### src/rtl/fb_swap_pkg.sv
// Shared types and constants for the framebuffer swap controller.
package fb_swap_pkg;

    typedef enum logic [1:0] {
        IDLE   = 2'd0,
        WAIT   = 2'd1,
        COMMIT = 2'd2
    } state_t;

    localparam logic [31:0] FB_ADDR_DEFAULT = 32'h01E0_0000;

endpackage

### src/rtl/fb_swap_if.sv
// Valid/ready request channel carrying a new framebuffer base and its frame interval.
interface fb_swap_if;

    logic        swap_valid;
    logic        swap_ready;
    logic [31:0] swap_addr;
    logic [1:0]  swap_interval;

    modport master (
        output swap_valid,
        output swap_addr,
        output swap_interval,
        input  swap_ready
    );

    modport slave (
        input  swap_valid,
        input  swap_addr,
        input  swap_interval,
        output swap_ready
    );

endinterface

### src/rtl/fb_swap_watchdog.sv
// Counts aclk cycles spent in WAIT without a frame_start; flags expiry at TIMEOUT_CYCLES-1.
module fb_swap_watchdog #(
    parameter int unsigned TIMEOUT_CYCLES = 2000000
) (
    input  logic aclk,
    input  logic reset,
    input  logic run,
    input  logic clear,
    output logic expired
);
    localparam int CNT_W = $clog2(TIMEOUT_CYCLES);
    localparam logic [CNT_W-1:0] LAST = CNT_W'(TIMEOUT_CYCLES - 1);

    logic [CNT_W-1:0] count;

    // Held at zero outside WAIT, so entering WAIT always starts from a clean count.
    always_ff @(posedge aclk) begin
        if (reset || !run || clear) begin
            count <= '0;
        end else if (count != LAST) begin
            count <= count + CNT_W'(1);
        end
    end

    assign expired = run && (count == LAST);

endmodule

### src/rtl/fb_swap_controller.sv
// Double-buffer swap controller: applies a requested scan-out base after N frame starts.
// Optional watchdog on the WAIT state is enabled by defining FB_SWAP_TIMEOUT_EN.
module fb_swap_controller #(
    parameter logic [31:0] FB_ADDR_DEFAULT = fb_swap_pkg::FB_ADDR_DEFAULT,
    parameter int unsigned TIMEOUT_CYCLES  = 2000000
) (
    input  logic        aclk,
    input  logic        reset,
    fb_swap_if.slave    swap,
    input  logic        frame_start,
    output logic [31:0] fb_addr,
    output logic        swap_done,
    output logic        busy,
    output logic [15:0] frame_count,
    output logic        timeout
);
    import fb_swap_pkg::*;

    if (TIMEOUT_CYCLES < 2) begin : g_bad_timeout
        $error("fb_swap_controller: TIMEOUT_CYCLES must be >= 2");
    end

    state_t      state;
    logic [31:0] pending;
    logic [1:0]  frames_left;
    logic        handshake;
    logic        wd_expired;

    assign swap.swap_ready = (state == IDLE);
    assign busy            = (state != IDLE);
    assign handshake       = swap.swap_valid && swap.swap_ready;

    // Frame starts only count while WAITing, so a pulse in the acceptance cycle is ignored.
    always_ff @(posedge aclk) begin
        if (reset) begin
            state       <= IDLE;
            fb_addr     <= FB_ADDR_DEFAULT;
            pending     <= '0;
            frames_left <= '0;
            swap_done   <= 1'b0;
        end else begin
            swap_done <= 1'b0;
            case (state)
                IDLE: begin
                    if (handshake) begin
                        pending     <= swap.swap_addr;
                        frames_left <= swap.swap_interval;
                        state       <= (swap.swap_interval == 2'd0) ? COMMIT : WAIT;
                    end
                end
                WAIT: begin
                    if (wd_expired) begin
                        state <= COMMIT;
                    end else if (frame_start) begin
                        frames_left <= frames_left - 2'd1;
                        if (frames_left == 2'd1) begin
                            state <= COMMIT;
                        end
                    end
                end
                COMMIT: begin
                    fb_addr   <= pending;
                    swap_done <= 1'b1;
                    state     <= IDLE;
                end
                default: state <= IDLE;
            endcase
        end
    end

    always_ff @(posedge aclk) begin
        if (reset) begin
            frame_count <= '0;
        end else if (frame_start) begin
            frame_count <= frame_count + 16'd1;
        end
    end

`ifdef FB_SWAP_TIMEOUT_EN
    fb_swap_watchdog #(
        .TIMEOUT_CYCLES (TIMEOUT_CYCLES)
    ) u_watchdog (
        .aclk    (aclk),
        .reset   (reset),
        .run     (state == WAIT),
        .clear   (frame_start),
        .expired (wd_expired)
    );

    // Sticky until reset so software can see that a swap was forced.
    always_ff @(posedge aclk) begin
        if (reset) begin
            timeout <= 1'b0;
        end else if (wd_expired) begin
            timeout <= 1'b1;
        end
    end
`else
    assign wd_expired = 1'b0;
    assign timeout    = 1'b0;
`endif

endmodule
### src/flat_wrapper.sv
// flat-port wrapper written by rule: the top's interface ports become plain ports
module fb_swap_controller_flat import fb_swap_pkg::*;
#(
    parameter logic [31:0] FB_ADDR_DEFAULT = fb_swap_pkg::FB_ADDR_DEFAULT,
    parameter int unsigned TIMEOUT_CYCLES  = 2000000
)
  (aclk, reset, frame_start, fb_addr, swap_done, busy, frame_count, timeout, swap_swap_valid, swap_swap_addr, swap_swap_interval, swap_swap_ready);
  fb_swap_if swap_i ();
  input  logic aclk;
  input  logic reset;
  input  logic frame_start;
  output logic [31:0] fb_addr;
  output logic swap_done;
  output logic busy;
  output logic [15:0] frame_count;
  output logic timeout;
  input wire logic [$bits(swap_i.swap_valid)-1:0] swap_swap_valid;
  input wire logic [$bits(swap_i.swap_addr)-1:0] swap_swap_addr;
  input wire logic [$bits(swap_i.swap_interval)-1:0] swap_swap_interval;
  output wire logic [$bits(swap_i.swap_ready)-1:0] swap_swap_ready;
  assign swap_i.swap_valid = swap_swap_valid;
  assign swap_i.swap_addr = swap_swap_addr;
  assign swap_i.swap_interval = swap_swap_interval;
  assign swap_swap_ready = swap_i.swap_ready;
  fb_swap_controller #(.FB_ADDR_DEFAULT(FB_ADDR_DEFAULT), .TIMEOUT_CYCLES(TIMEOUT_CYCLES)) u_core (.aclk(aclk), .reset(reset), .swap(swap_i), .frame_start(frame_start), .fb_addr(fb_addr), .swap_done(swap_done), .busy(busy), .frame_count(frame_count), .timeout(timeout));
endmodule
### config.mk
export PLATFORM = ihp-sg13g2
export DESIGN_NAME = fb_swap_controller_flat
export DESIGN_NICKNAME = d
export VERILOG_FILES = /design/src/rtl/fb_swap_pkg.sv /design/src/rtl/fb_swap_if.sv /design/src/rtl/fb_swap_watchdog.sv /design/src/rtl/fb_swap_controller.sv /design/src/flat_wrapper.sv
export SDC_FILE = /design/constraint.sdc
export NUM_CORES = 1
export LEC_CHECK = 0
export BUFFER_PORTS_ARGS = -buffer_cell sg13g2_buf_2
export CAP_MARGIN = 30
export CORE_ASPECT_RATIO = 1.5
export CORE_MARGIN = 20
export CORE_UTILIZATION = 40
export DETAILED_ROUTE_END_ITERATION = 8
export PLACE_DENSITY = 0.61
export RECOVER_POWER = 100
export SYNTH_ARGS = -nofsm -noshare
export SYNTH_HDL_FRONTEND = slang
export SYNTH_SLANG_ARGS = --single-unit
### constraint.sdc
create_clock -name aclk -period 2.1 [get_ports aclk]
set_input_delay 0.105 -clock aclk [delete_from_list [all_inputs] [get_ports aclk]]
set_output_delay 0.105 -clock aclk [all_outputs]
set_load 0.02 [all_outputs]
==> flow_summary.yaml, run 1 <==
cells_and_area:
  most-common-layout-cells: "nand2_1, dfrbpq_1, tiehi"
  post-route-cell-area_um2: 9493
  layout-drive-gt1-share: 0.08558
  layout.area.seq_um2: 4164
  layout_commonest_cell: "nand2_1"
  layout.cells.non_filler: 631
  syn2layout_area_growth_pct: 37.58
  antennaDiodeCount: 0
  multi_input_area_um2: 2399
  layout.filler_cells: 938
  finalNetCount: 660
timing:
  finalCritPeriodShare: 0.6574
  final_number_of_setup_violating_endpoints: 0
  timing_max_transition_violations_final: 0
  timing.fmax_mhz: 724.4
  tns_ns: 0
  finalCriticalPeriod_ns: 1.380
  worst_slew_margin_rel: 0.8533
  grt_setup_unrepaired: "false"
  number_of_max_fanout_violations_in_the_final_report: 1
  setup_slack_after_layout_ns: 0.7195
  finalHoldViolations: 0
  timing.clock.skew_ns: 0.003754
  worst_slew_pin_slew_ns: 0.3678
clocking:
  tritoncts: "built"
  clk-insertion-delay-late_ns: 0.30
  tritoncts_buffers: 17
  clk_transition_reported_paths_ns: 0.03
  largest_buffer_count_on_any_clock_path: 2
  cts-root-buf: "buf_8"
  post_cts.resized_instances: 0
  numClockSinks: 85
  postCtsSetupBuffers: 0
  cts_htree_levels: 4
die:
  row_count: 41
  core_area_um2: 16590
  dieHeight_um: 200.9
  well_tap_count: 0
  die_width_um: 147.2
  starting_density: 0.4159
  design.die.area_um2: 29570
  pin_count: 90
logic_synthesis:
  synth-warning-count: 1
  synth_cell_types: 34
  yosys-top-cells-area: "dfrbpq_1, nand2_1, a21oi_1"
  postSynthAreaPerCell_um2: 17.60
  synth_xor_xnor_area_share: 0.02104
  ys_seq_elements: 85
  post_synth_mux_area_share: 0.01578
  netlist_area_um2: 6900
  synth_top_flop_cell: "dfrbpq_1"
  synth_compound_gate_area_share: 0.09992
  ys_seq_area_frac: 0.6035
  syn_inst_count: 392
  synth_top_cell_area_share: 0.6035
  combinational_family_with_the_most_area_after_synthesis: "simple AND/OR/NAND/NOR gates"
  basic_gate_share_of_the_synthesized_area_counting_and_or_nand_and_nor_cells: 0.2138
  yosysTopAreaCell: "dfrbpq_1"
placement:
  place.port_buffers: 88
  hpwlAfterDp_um: 10640
  routabilityCongestion: 0.5160
  detailed_place.area_um2: 8261
  place_ws_ns: 0.7563
  placed_cells: 570
global_route:
  first_global_vias: 3168
  number_of_antenna_violations_at_the_first_check_in_global_routing: 0
  track_usage: 0.06445
  grt_max_degree: 17
  grt_first_pass_wirelength_um: 20820
  grt.overflow.total: 0
pwr:
  p_switching_mw: 0.6799
  comb_power_share: 0.060
  power_mw: 4.211
  pwr-share-clk: 0.396
  cellPowerDensity_nw_per_um2: 443.6
  power_report.internal_total_mw: 3.531
  p_leak_nw: 490.8
  power.share.sequential: 0.544
  vdd.ir_drop.worst_mv: 5.485
  power_switching_share: 0.1615
detailed_routing:
  wirelength_metal2_um: 8369
  drcViolationCount: 0
  remaining_number_of_nets_flagged_by_the_antenna_check_after_routing: 0
  routed-via-count: 3149
  drc_violation_total_after_the_first_tritonroute_iteration: 133
  metal4RoutedLength_um: 137
  wl_per_cell_um: 21.57
  routed_via_density: 4.990
  totalWireLength_um: 13610
  detailroute.wirelength.metal3_um: 5106
  drt_pre_antenna_iters: 4
worst_setup_path:
  worst_r2r_endpoint: "u_core.fb_addr[5]$_SDFFE_PP0P_"
  reg2reg_setup_slack_ns: 0.72
  critical_path_source: "u_core.state[1]$_SDFFE_PP0P_"
  critical_path_peak_fanout: 8
  worst_setup_path_start_kind: "flop"
  critical_path.endpoint_type: "flop"
  timing.critical_path.to: "u_core.fb_addr[5]$_SDFFE_PP0P_"
  rr_worst_depth: 6
  cp_data_arrival_time_ns: 1.55
  crit_required_ns: 2.27
  setup.worst_path.class: "flop to flop"
  worstReg2RegStart: "u_core.state[1]$_SDFFE_PP0P_"
min_path:
  hold_class: "primary input to flop"
job:
  max-cap-violations: 0
run_status:
  outcome: "complete, but fails checks"
  violations: "max-fanout violations"
## metal layers
metal,share of wire,vias up,track usage
Metal1,-,1737,-
Metal2,0.61,1382,0.1875
Metal3,0.38,30,0.08409
Metal4,0.010,0,0
Metal5,0,-,0
## what timing repair did
| action | CTS | global route |
|---|---|---|
| endpoints found under the setup margin | 0 | 0 |
| endpoints found under the hold margin | 35 | 0 |
| hold buffers | 33 | 0 |
## cell families after synthesis
kind of cell / after synthesis
AND/OR/NAND/NOR: 184
flip-flops: 85
AO/OA/AOI/OAI: 75
buffers and inverters: 30
XOR/XNOR: 10
multiplexers: 6
other: 2
## metrics by stage
stage | hold slack [ns] | util
detailed placement | 0.2806 | 0.4980
CTS | 0.04976 | 0.5792
finish | 0.06874 | 0.5722
floorplan | 0.2108 | -
global placement | 0.2783 | 0.4980
global route | 0.05003 | 0.5722
## registers in the layout, indices dropped and copies added (netlist names)
signal              cells
u_core.frame_count     16
u_core.pending         32
u_core.fb_addr         32
u_core.swap_done        1
u_core.state            2
u_core.frames_left      2
## worst max-delay path, stage by stage, from the launching register on
cell and delay (ns):
dfrbpq_1 0.24, nor2b_1 0.26, buf_1 0.21, buf_1 0.20
buf_1 0.19, nand2_1 0.08, a21oi_1 0.08
## power groups by stage
stage / Clock [mW] / Combinational [mW] / Sequential [mW]
2_1_floorplan: 0 / 0.150 / 2.31
3_3_place_gp: 0 / 0.217 / 2.31
3_5_place_dp: 0 / 0.221 / 2.31
4_1_cts: 1.70 / 0.260 / 2.29
5_1_grt: 1.77 / 0.283 / 2.29
6_report: 1.67 / 0.254 / 2.29
## worst min path at each step
stage | startpoint | endpoint | depth (start not counted)
after global placement | swap_swap_addr[27] | u_core.pending[27]$_SDFFE_PP0P_ | 3
after floorplan | swap_swap_addr[0] | u_core.pending[0]$_SDFFE_PP0P_ | 2
after global routing | frame_start | u_core.frame_count[0]$_SDFFE_PP0P_ | 3
after detailed placement | swap_swap_addr[27] | u_core.pending[27]$_SDFFE_PP0P_ | 3
after CTS | frame_start | u_core.frame_count[0]$_SDFFE_PP0P_ | 3
final | frame_start | u_core.frame_count[0]$_SDFFE_PP0P_ | 3
## cells in the mapped netlist, types with 2 or more instances
cell type / n
nand2_1: 127
dfrbpq_1: 85
a21oi_1: 66
nor2_1: 19
buf_1: 13
buf_2: 7
mux2_1: 6
o21ai_1: 6
xnor2_1: 6
nand4_1: 5
or2_1: 5
buf_8: 4
inv_1: 4
nand3_1: 4
or3_1: 4
xor2_1: 4
nand2b_1: 3
nor2b_1: 3
a21o_1: 2
and2_1: 2
buf_4: 2
nor3_1: 2
nor4_1: 2
## area by class of cell
| type | instances | share of cell area |
|---|---|---|
| clock buffer | 17 | 0.07894 |
| inverter | 4 | 0.002294 |
| timing repair buffer | 153 | 0.1554 |
| tie | 86 | 0.06575 |
| multi-input combinational | 275 | 0.2527 |
| sequential | 85 | 0.4386 |
| clock inverter | 11 | 0.006307 |
Note: power is estimated with default switching activity, not from simulation.
==> inputs of run 2 (changes only) <==
PLACE_DENSITY = 0.63   (was 0.61)
clock period = 1.15 ns   (was 2.1 ns; I/O delays follow)
==> run 2 against run 1 <==
  * The run still ends with max-fanout violations unresolved
  * Setup slack lost 0.66 ns
  * Worst hold slack gained 0.037 ns
  * Sequential power grew 83%
  * Cell count grew 2.9%
  * Clock power grew 83%
  * Register-to-register slack lost 0.65 ns
  * Global-route usage is essentially flat
  * Sequential share of layout area shrank 1.2 points
  * Non-clock buffer count grew 18
  * Power grew 84%
  * Clock skew grew 0.0020 ns
  * Critical path depth grew 2
  * Critical path type is now primary input to flop
  * Largest cell class unchanged
==> flow_summary.yaml, run 2 (synthesis results as in run 1) <==
run_status:
  outcome: "complete, but fails checks"
  violations: "max-fanout violations"
die:
  pin_count: 90
  design.die.area_um2: 29570
  dieHeight_um: 200.9
  well_tap_count: 0
  core_area_um2: 16590
  die_width_um: 147.2
  starting_density: 0.4159
  row_count: 41
detailed_routing:
  drt_pre_antenna_iters: 4
  drcViolationCount: 0
  drc_violation_total_after_the_first_tritonroute_iteration: 128
  routed-via-count: 3218
  totalWireLength_um: 13430
  wl_per_cell_um: 20.69
  remaining_number_of_nets_flagged_by_the_antenna_check_after_routing: 0
  routed_via_density: 4.958
global_route:
  first_global_vias: 3339
  track_usage: 0.06482
  grt_first_pass_wirelength_um: 21240
  grt_max_degree: 17
  grt.overflow.total: 0
  number_of_antenna_violations_at_the_first_check_in_global_routing: 0
timing:
  timing_max_transition_violations_final: 0
  tns_ns: 0
  worst_slew_margin_rel: 0.8961
  worst_slew_pin_slew_ns: 0.2605
  finalCritPeriodShare: 0.9452
  number_of_max_fanout_violations_in_the_final_report: 1
  timing.fmax_mhz: 920.0
  finalCriticalPeriod_ns: 1.087
  timing.clock.skew_ns: 0.005794
  finalHoldViolations: 0
  grt_setup_unrepaired: "false"
  final_number_of_setup_violating_endpoints: 0
worst_setup_path:
  reg2reg_setup_slack_ns: 0.07
  cp_data_arrival_time_ns: 1.26
  critical_path_peak_fanout: 8
  worstReg2RegStart: "u_core.frame_count[2]$_SDFFE_PP0P_"
  timing.critical_path.to: "u_core.frame_count[8]$_SDFFE_PP0P_"
  worst_setup_path_start_kind: "primary input"
  crit_required_ns: 1.32
  critical_path.endpoint_type: "flop"
  critical_path_source: "frame_start"
  rr_worst_depth: 6
  worst_r2r_endpoint: "u_core.frame_count[8]$_SDFFE_PP0P_"
  setup.worst_path.class: "primary input to flop"
clocking:
  cts-root-buf: "buf_8"
  tritoncts: "built"
  tritoncts_buffers: 17
  largest_buffer_count_on_any_clock_path: 2
  cts_htree_levels: 4
  clk_transition_reported_paths_ns: 0.03
  clk-insertion-delay-late_ns: 0.30
  numClockSinks: 85
cells_and_area:
  syn2layout_area_growth_pct: 41.68
  layout.cells.non_filler: 649
  finalNetCount: 678
  layout.filler_cells: 911
  most-common-layout-cells: "nand2_1, buf_1, tiehi"
  layout-drive-gt1-share: 0.1079
  layout_commonest_cell: "nand2_1"
  layout_top_registers: "u_core.fb_addr x32, u_core.pending x32, u_core.frame_count x16"
  antennaDiodeCount: 0
pwr:
  comb_power_share: 0.066
  power_report.internal_total_mw: 6.491
  p_leak_nw: 479.7
  p_switching_mw: 1.248
  pwr-share-clk: 0.394
  vdd.ir_drop.worst_mv: 14.41
  cellPowerDensity_nw_per_um2: 791.7
  power_switching_share: 0.1613
  power.share.sequential: 0.540
placement:
  hpwlAfterDp_um: 10610
  placed_cells: 583
  place.port_buffers: 88
  routabilityCongestion: 0.5286
min_path:
  hold_class: "primary input to flop"
job:
  max-cap-violations: 0
run 2: worst min path at each step:
stage	startpoint	endpoint	slack (ns)	depth (start not counted)
final	swap_swap_valid	u_core.state[0]$_SDFFE_PP0P_	0.11	4
after detailed placement	reset	u_core.pending[30]$_SDFFE_PP0P_	0.23	2
after CTS	swap_swap_valid	u_core.state[0]$_SDFFE_PP0P_	0.1	4
after global routing	swap_swap_valid	u_core.state[0]$_SDFFE_PP0P_	0.13	4
after floorplan	swap_swap_addr[0]	u_core.pending[0]$_SDFFE_PP0P_	0.16	2
after global placement	swap_swap_addr[7]	u_core.pending[7]$_SDFFE_PP0P_	0.23	3
run 2: layer usage:
metal,wire length (um),vias up,share of wire,GRT usage
Metal5,0,-,0,0
Metal4,277,0,0.021,0
Metal3,5522,40,0.41,0.09347
Metal2,7631,1399,0.57,0.1768
Metal1,-,1779,-,-
run 2: worst max-delay path, stage by stage:
cell	delay, ns
dlygate4sd3_1	0.35
buf_4	0.11
and4_2	0.18
nand4_1	0.15
buf_2	0.14
buf_1	0.09
o21ai_1	0.10
a21oi_1	0.07
run 2: timing repair:
action | in CTS | in global routing
resized for setup | 0 | 5
endpoints found under the hold margin | 35 | 0
setup buffers | 0 | 2
setup endpoints to repair | 0 | 7
hold buffers | 36 | 0
run 2: power groups by stage:
stage / logic (mW) / registers, mW / clock network, mW
2_1_floorplan: 0.274 / 4.22 / 0
3_3_place_gp: 0.443 / 4.21 / 0
3_5_place_dp: 0.449 / 4.21 / 0
4_1_cts: 0.526 / 4.18 / 3.11
5_1_grt: 0.574 / 4.19 / 3.21
6_report: 0.512 / 4.18 / 3.05
run 2: cell type report:
type	count	area, um2	share of cell area
clock inverters	11	59.88	0.006125
repair buffers	171	1735	0.1774
tie cells	86	624.2	0.06385
flip-flops and latches	85	4168	0.4263
inverters	4	21.77	0.002227
multi-input cells	275	2419	0.2474
clock buffers	17	749.3	0.07665
run 2: per-stage QoR:
| stage | worst slack (ns) | power [mW] | cell area (um2) | hold WS [ns] | utilization |
|---|---|---|---|---|---|
| after global routing | 0.006881 | 7.967 | 9776 | 0.1300 | 0.5893 |
| after global placement | 0.06945 | 4.652 | 8457 | 0.2312 | 0.5098 |
| after detailed placement | 0.006721 | 4.663 | 8464 | 0.2336 | 0.5102 |
| final | 0.06304 | 7.740 | 9776 | 0.1061 | 0.5893 |
| after CTS | 0.009994 | 7.812 | 9861 | 0.09912 | 0.5944 |
| after floorplan | 0.08086 | 4.491 | 7510 | 0.1633 | - |
==> inputs of run 3 (changes only) <==
CTS_BUF_LIST = sg13g2_buf_4 sg13g2_buf_8   (was unset)
CTS_CLUSTER_SIZE = 6   (was unset)
==> run 3 against run 2 <==
  * The flow still finishes with violations (max-fanout violations)
  * Combinational power fell by 4%
  * Sequential power barely moved
  * Non-clock buffer count fell by 6
  * Clock skew decreased by 0.0019 ns
  * Register-to-register slack hardly changed
  * Cell count shrank 0.92%
  * Via count is 1.7% lower
  * Final area is 4.9% lower
  * Critical endpoint is now u_core.frame_count[9]$_SDFFE_PP0P_
  * Largest power group unchanged
==> flow_summary.yaml, run 3 (synthesis results as in run 1) <==
run_status:
  outcome: "complete, but fails checks"
  violations: "max-fanout violations"
detailed_routing:
  routed_via_density: 4.918
  topRoutingLayerUsed: "Metal4"
  drc_violation_total_after_the_first_tritonroute_iteration: 132
  metal4RoutedLength_um: 271
  wl_per_cell_um: 20.53
  detailroute.wirelength.metal3_um: 5489
  drt_pre_antenna_iters: 4
  wirelength_metal2_um: 7440
  totalWireLength_um: 13200
  remaining_number_of_nets_flagged_by_the_antenna_check_after_routing: 0
  routed-via-count: 3162
  drcViolationCount: 0
die:
  core_area_um2: 16590
  design.die.area_um2: 29570
  well_tap_count: 0
  row_count: 41
  starting_density: 0.4159
  die_width_um: 147.2
  dieHeight_um: 200.9
  pin_count: 90
clocking:
  clk-insertion-delay-late_ns: 0.23
  tritoncts: "built"
  largest_buffer_count_on_any_clock_path: 2
  tritoncts_buffers: 17
  cts_htree_levels: 4
  numClockSinks: 85
  clk_transition_reported_paths_ns: 0.03
  cts-root-buf: "buf_8"
worst_setup_path:
  critical_path_peak_fanout: 7
  cp_data_arrival_time_ns: 1.19
  critical_path.endpoint_type: "flop"
  crit_required_ns: 1.25
  setup.worst_path.class: "flop to flop"
  worst_setup_path_start_kind: "flop"
cells_and_area:
  finalNetCount: 672
  most-common-layout-cells: "nand2_1, buf_1, tiehi"
  layout.filler_cells: 941
  layout_commonest_cell: "nand2_1"
  antennaDiodeCount: 0
  post-route-cell-area_um2: 9301
  syn2layout_area_growth_pct: 34.79
  layout-drive-gt1-share: 0.1151
  post-route-util: 0.5606
  layout_top_registers: "u_core.fb_addr x32, u_core.pending x32, u_core.frame_count x16"
pwr:
  p_leak_nw: 496.8
  vdd.ir_drop.worst_mv: 18.50
  cellPowerDensity_nw_per_um2: 702.7
timing:
  final_number_of_setup_violating_endpoints: 0
  timing.fmax_mhz: 921.0
  finalHoldViolations: 0
  timing_max_transition_violations_final: 0
  finalCriticalPeriod_ns: 1.086
  timing.clock.skew_ns: 0.003932
  worst_slew_pin_slew_ns: 0.2628
  finalCritPeriodShare: 0.9441
  worst_slew_margin_rel: 0.8952
  hold_ws_ns: 0.003098
  number_of_max_fanout_violations_in_the_final_report: 1
placement:
  routabilityCongestion: 0.5286
  hpwlAfterDp_um: 10610
  place.port_buffers: 88
  detailed_place.area_um2: 8464
job:
  max-cap-violations: 0
global_route:
  number_of_antenna_violations_at_the_first_check_in_global_routing: 0
  grt_max_degree: 17
  grt_first_pass_wirelength_um: 20870
  track_usage: 0.06401
  grt.overflow.total: 0
  first_global_vias: 3298
min_path:
  hold_class: "primary input to flop"
==> run 3: cell types whose count changed in the layout (fill, tap and decap cells not counted), sizes merged <==
cell	before	now
dlygate4sd3	36	25
buf	152	157
==> run 3: per-layer routing <==
layer	vias up	track usage
Metal1	1763	-
Metal4	0	0
Metal3	42	0.09204
Metal5	-	0
Metal2	1357	0.1748
==> run 3: what timing repair did <==
item / in CTS / in global routing
hold endpoints to repair: 24 / 2
hold buffers: 23 / 2
setup endpoints to repair: 1 / 8
setup buffers: 0 / 7
gates resized for setup: 1 / 5
pin swaps: 0 / 3
==> run 3: final cells by class <==
cell class                      count  area [um2]  share of cell area
Clock buffer                       17       401.0             0.04311
Clock inverter                     11       59.88            0.006438
Multi-Input combinational cell    275        2419              0.2600
Timing Repair Buffer              165        1606              0.1726
Tie cell                           86       624.2             0.06711
Inverter                            4       21.77            0.002341
Sequential cell                    85        4169              0.4483
==> run 3: through the flow <==
step / total power [mW] / setup TNS (ns) / setup WS, ns / instances
floorplan: 4.491 / 0 / 0.08086 / 476
global placement: 4.652 / 0 / 0.06945 / 582
detailed placement: 4.663 / 0 / 0.006721 / 583
CTS: 6.594 / 0 / 0.03323 / 634
global route: 6.758 / -0.006455 / -0.006455 / 643
finish: 6.536 / 0 / 0.06426 / 643
==> run 3: worst max-delay path: stages, from the launching register on <==
cell,delay [ns]
dfrbpq_2,0.19
and4_2,0.20
nand4_1,0.15
buf_2,0.14
buf_1,0.08
or3_1,0.13
a21oi_1,0.08
==> run 3: worst paths after layout <==
kind,from,end,slack [ns],cells after the start
worst max-delay path,u_core.frame_count[2]$_SDFFE_PP0P_,u_core.frame_count[9]$_SDFFE_PP0P_,0.06,6
worst min-delay path,swap_swap_addr[9],u_core.pending[9]$_SDFFE_PP0P_,0.003,3
worst max register to register,u_core.frame_count[2]$_SDFFE_PP0P_,u_core.frame_count[9]$_SDFFE_PP0P_,0.06,6
worst min register to register,u_core.pending[18]$_SDFFE_PP0P_,u_core.fb_addr[18]$_SDFFE_PP0P_,0.29,2
==> run 3: power by group <==
part / switching, mW / internal [mW] / total [mW]
Sequential: 0.0404 / 4.14 / 4.18
Combinational: 0.265 / 0.229 / 0.494
Clock: 0.762 / 1.10 / 1.87
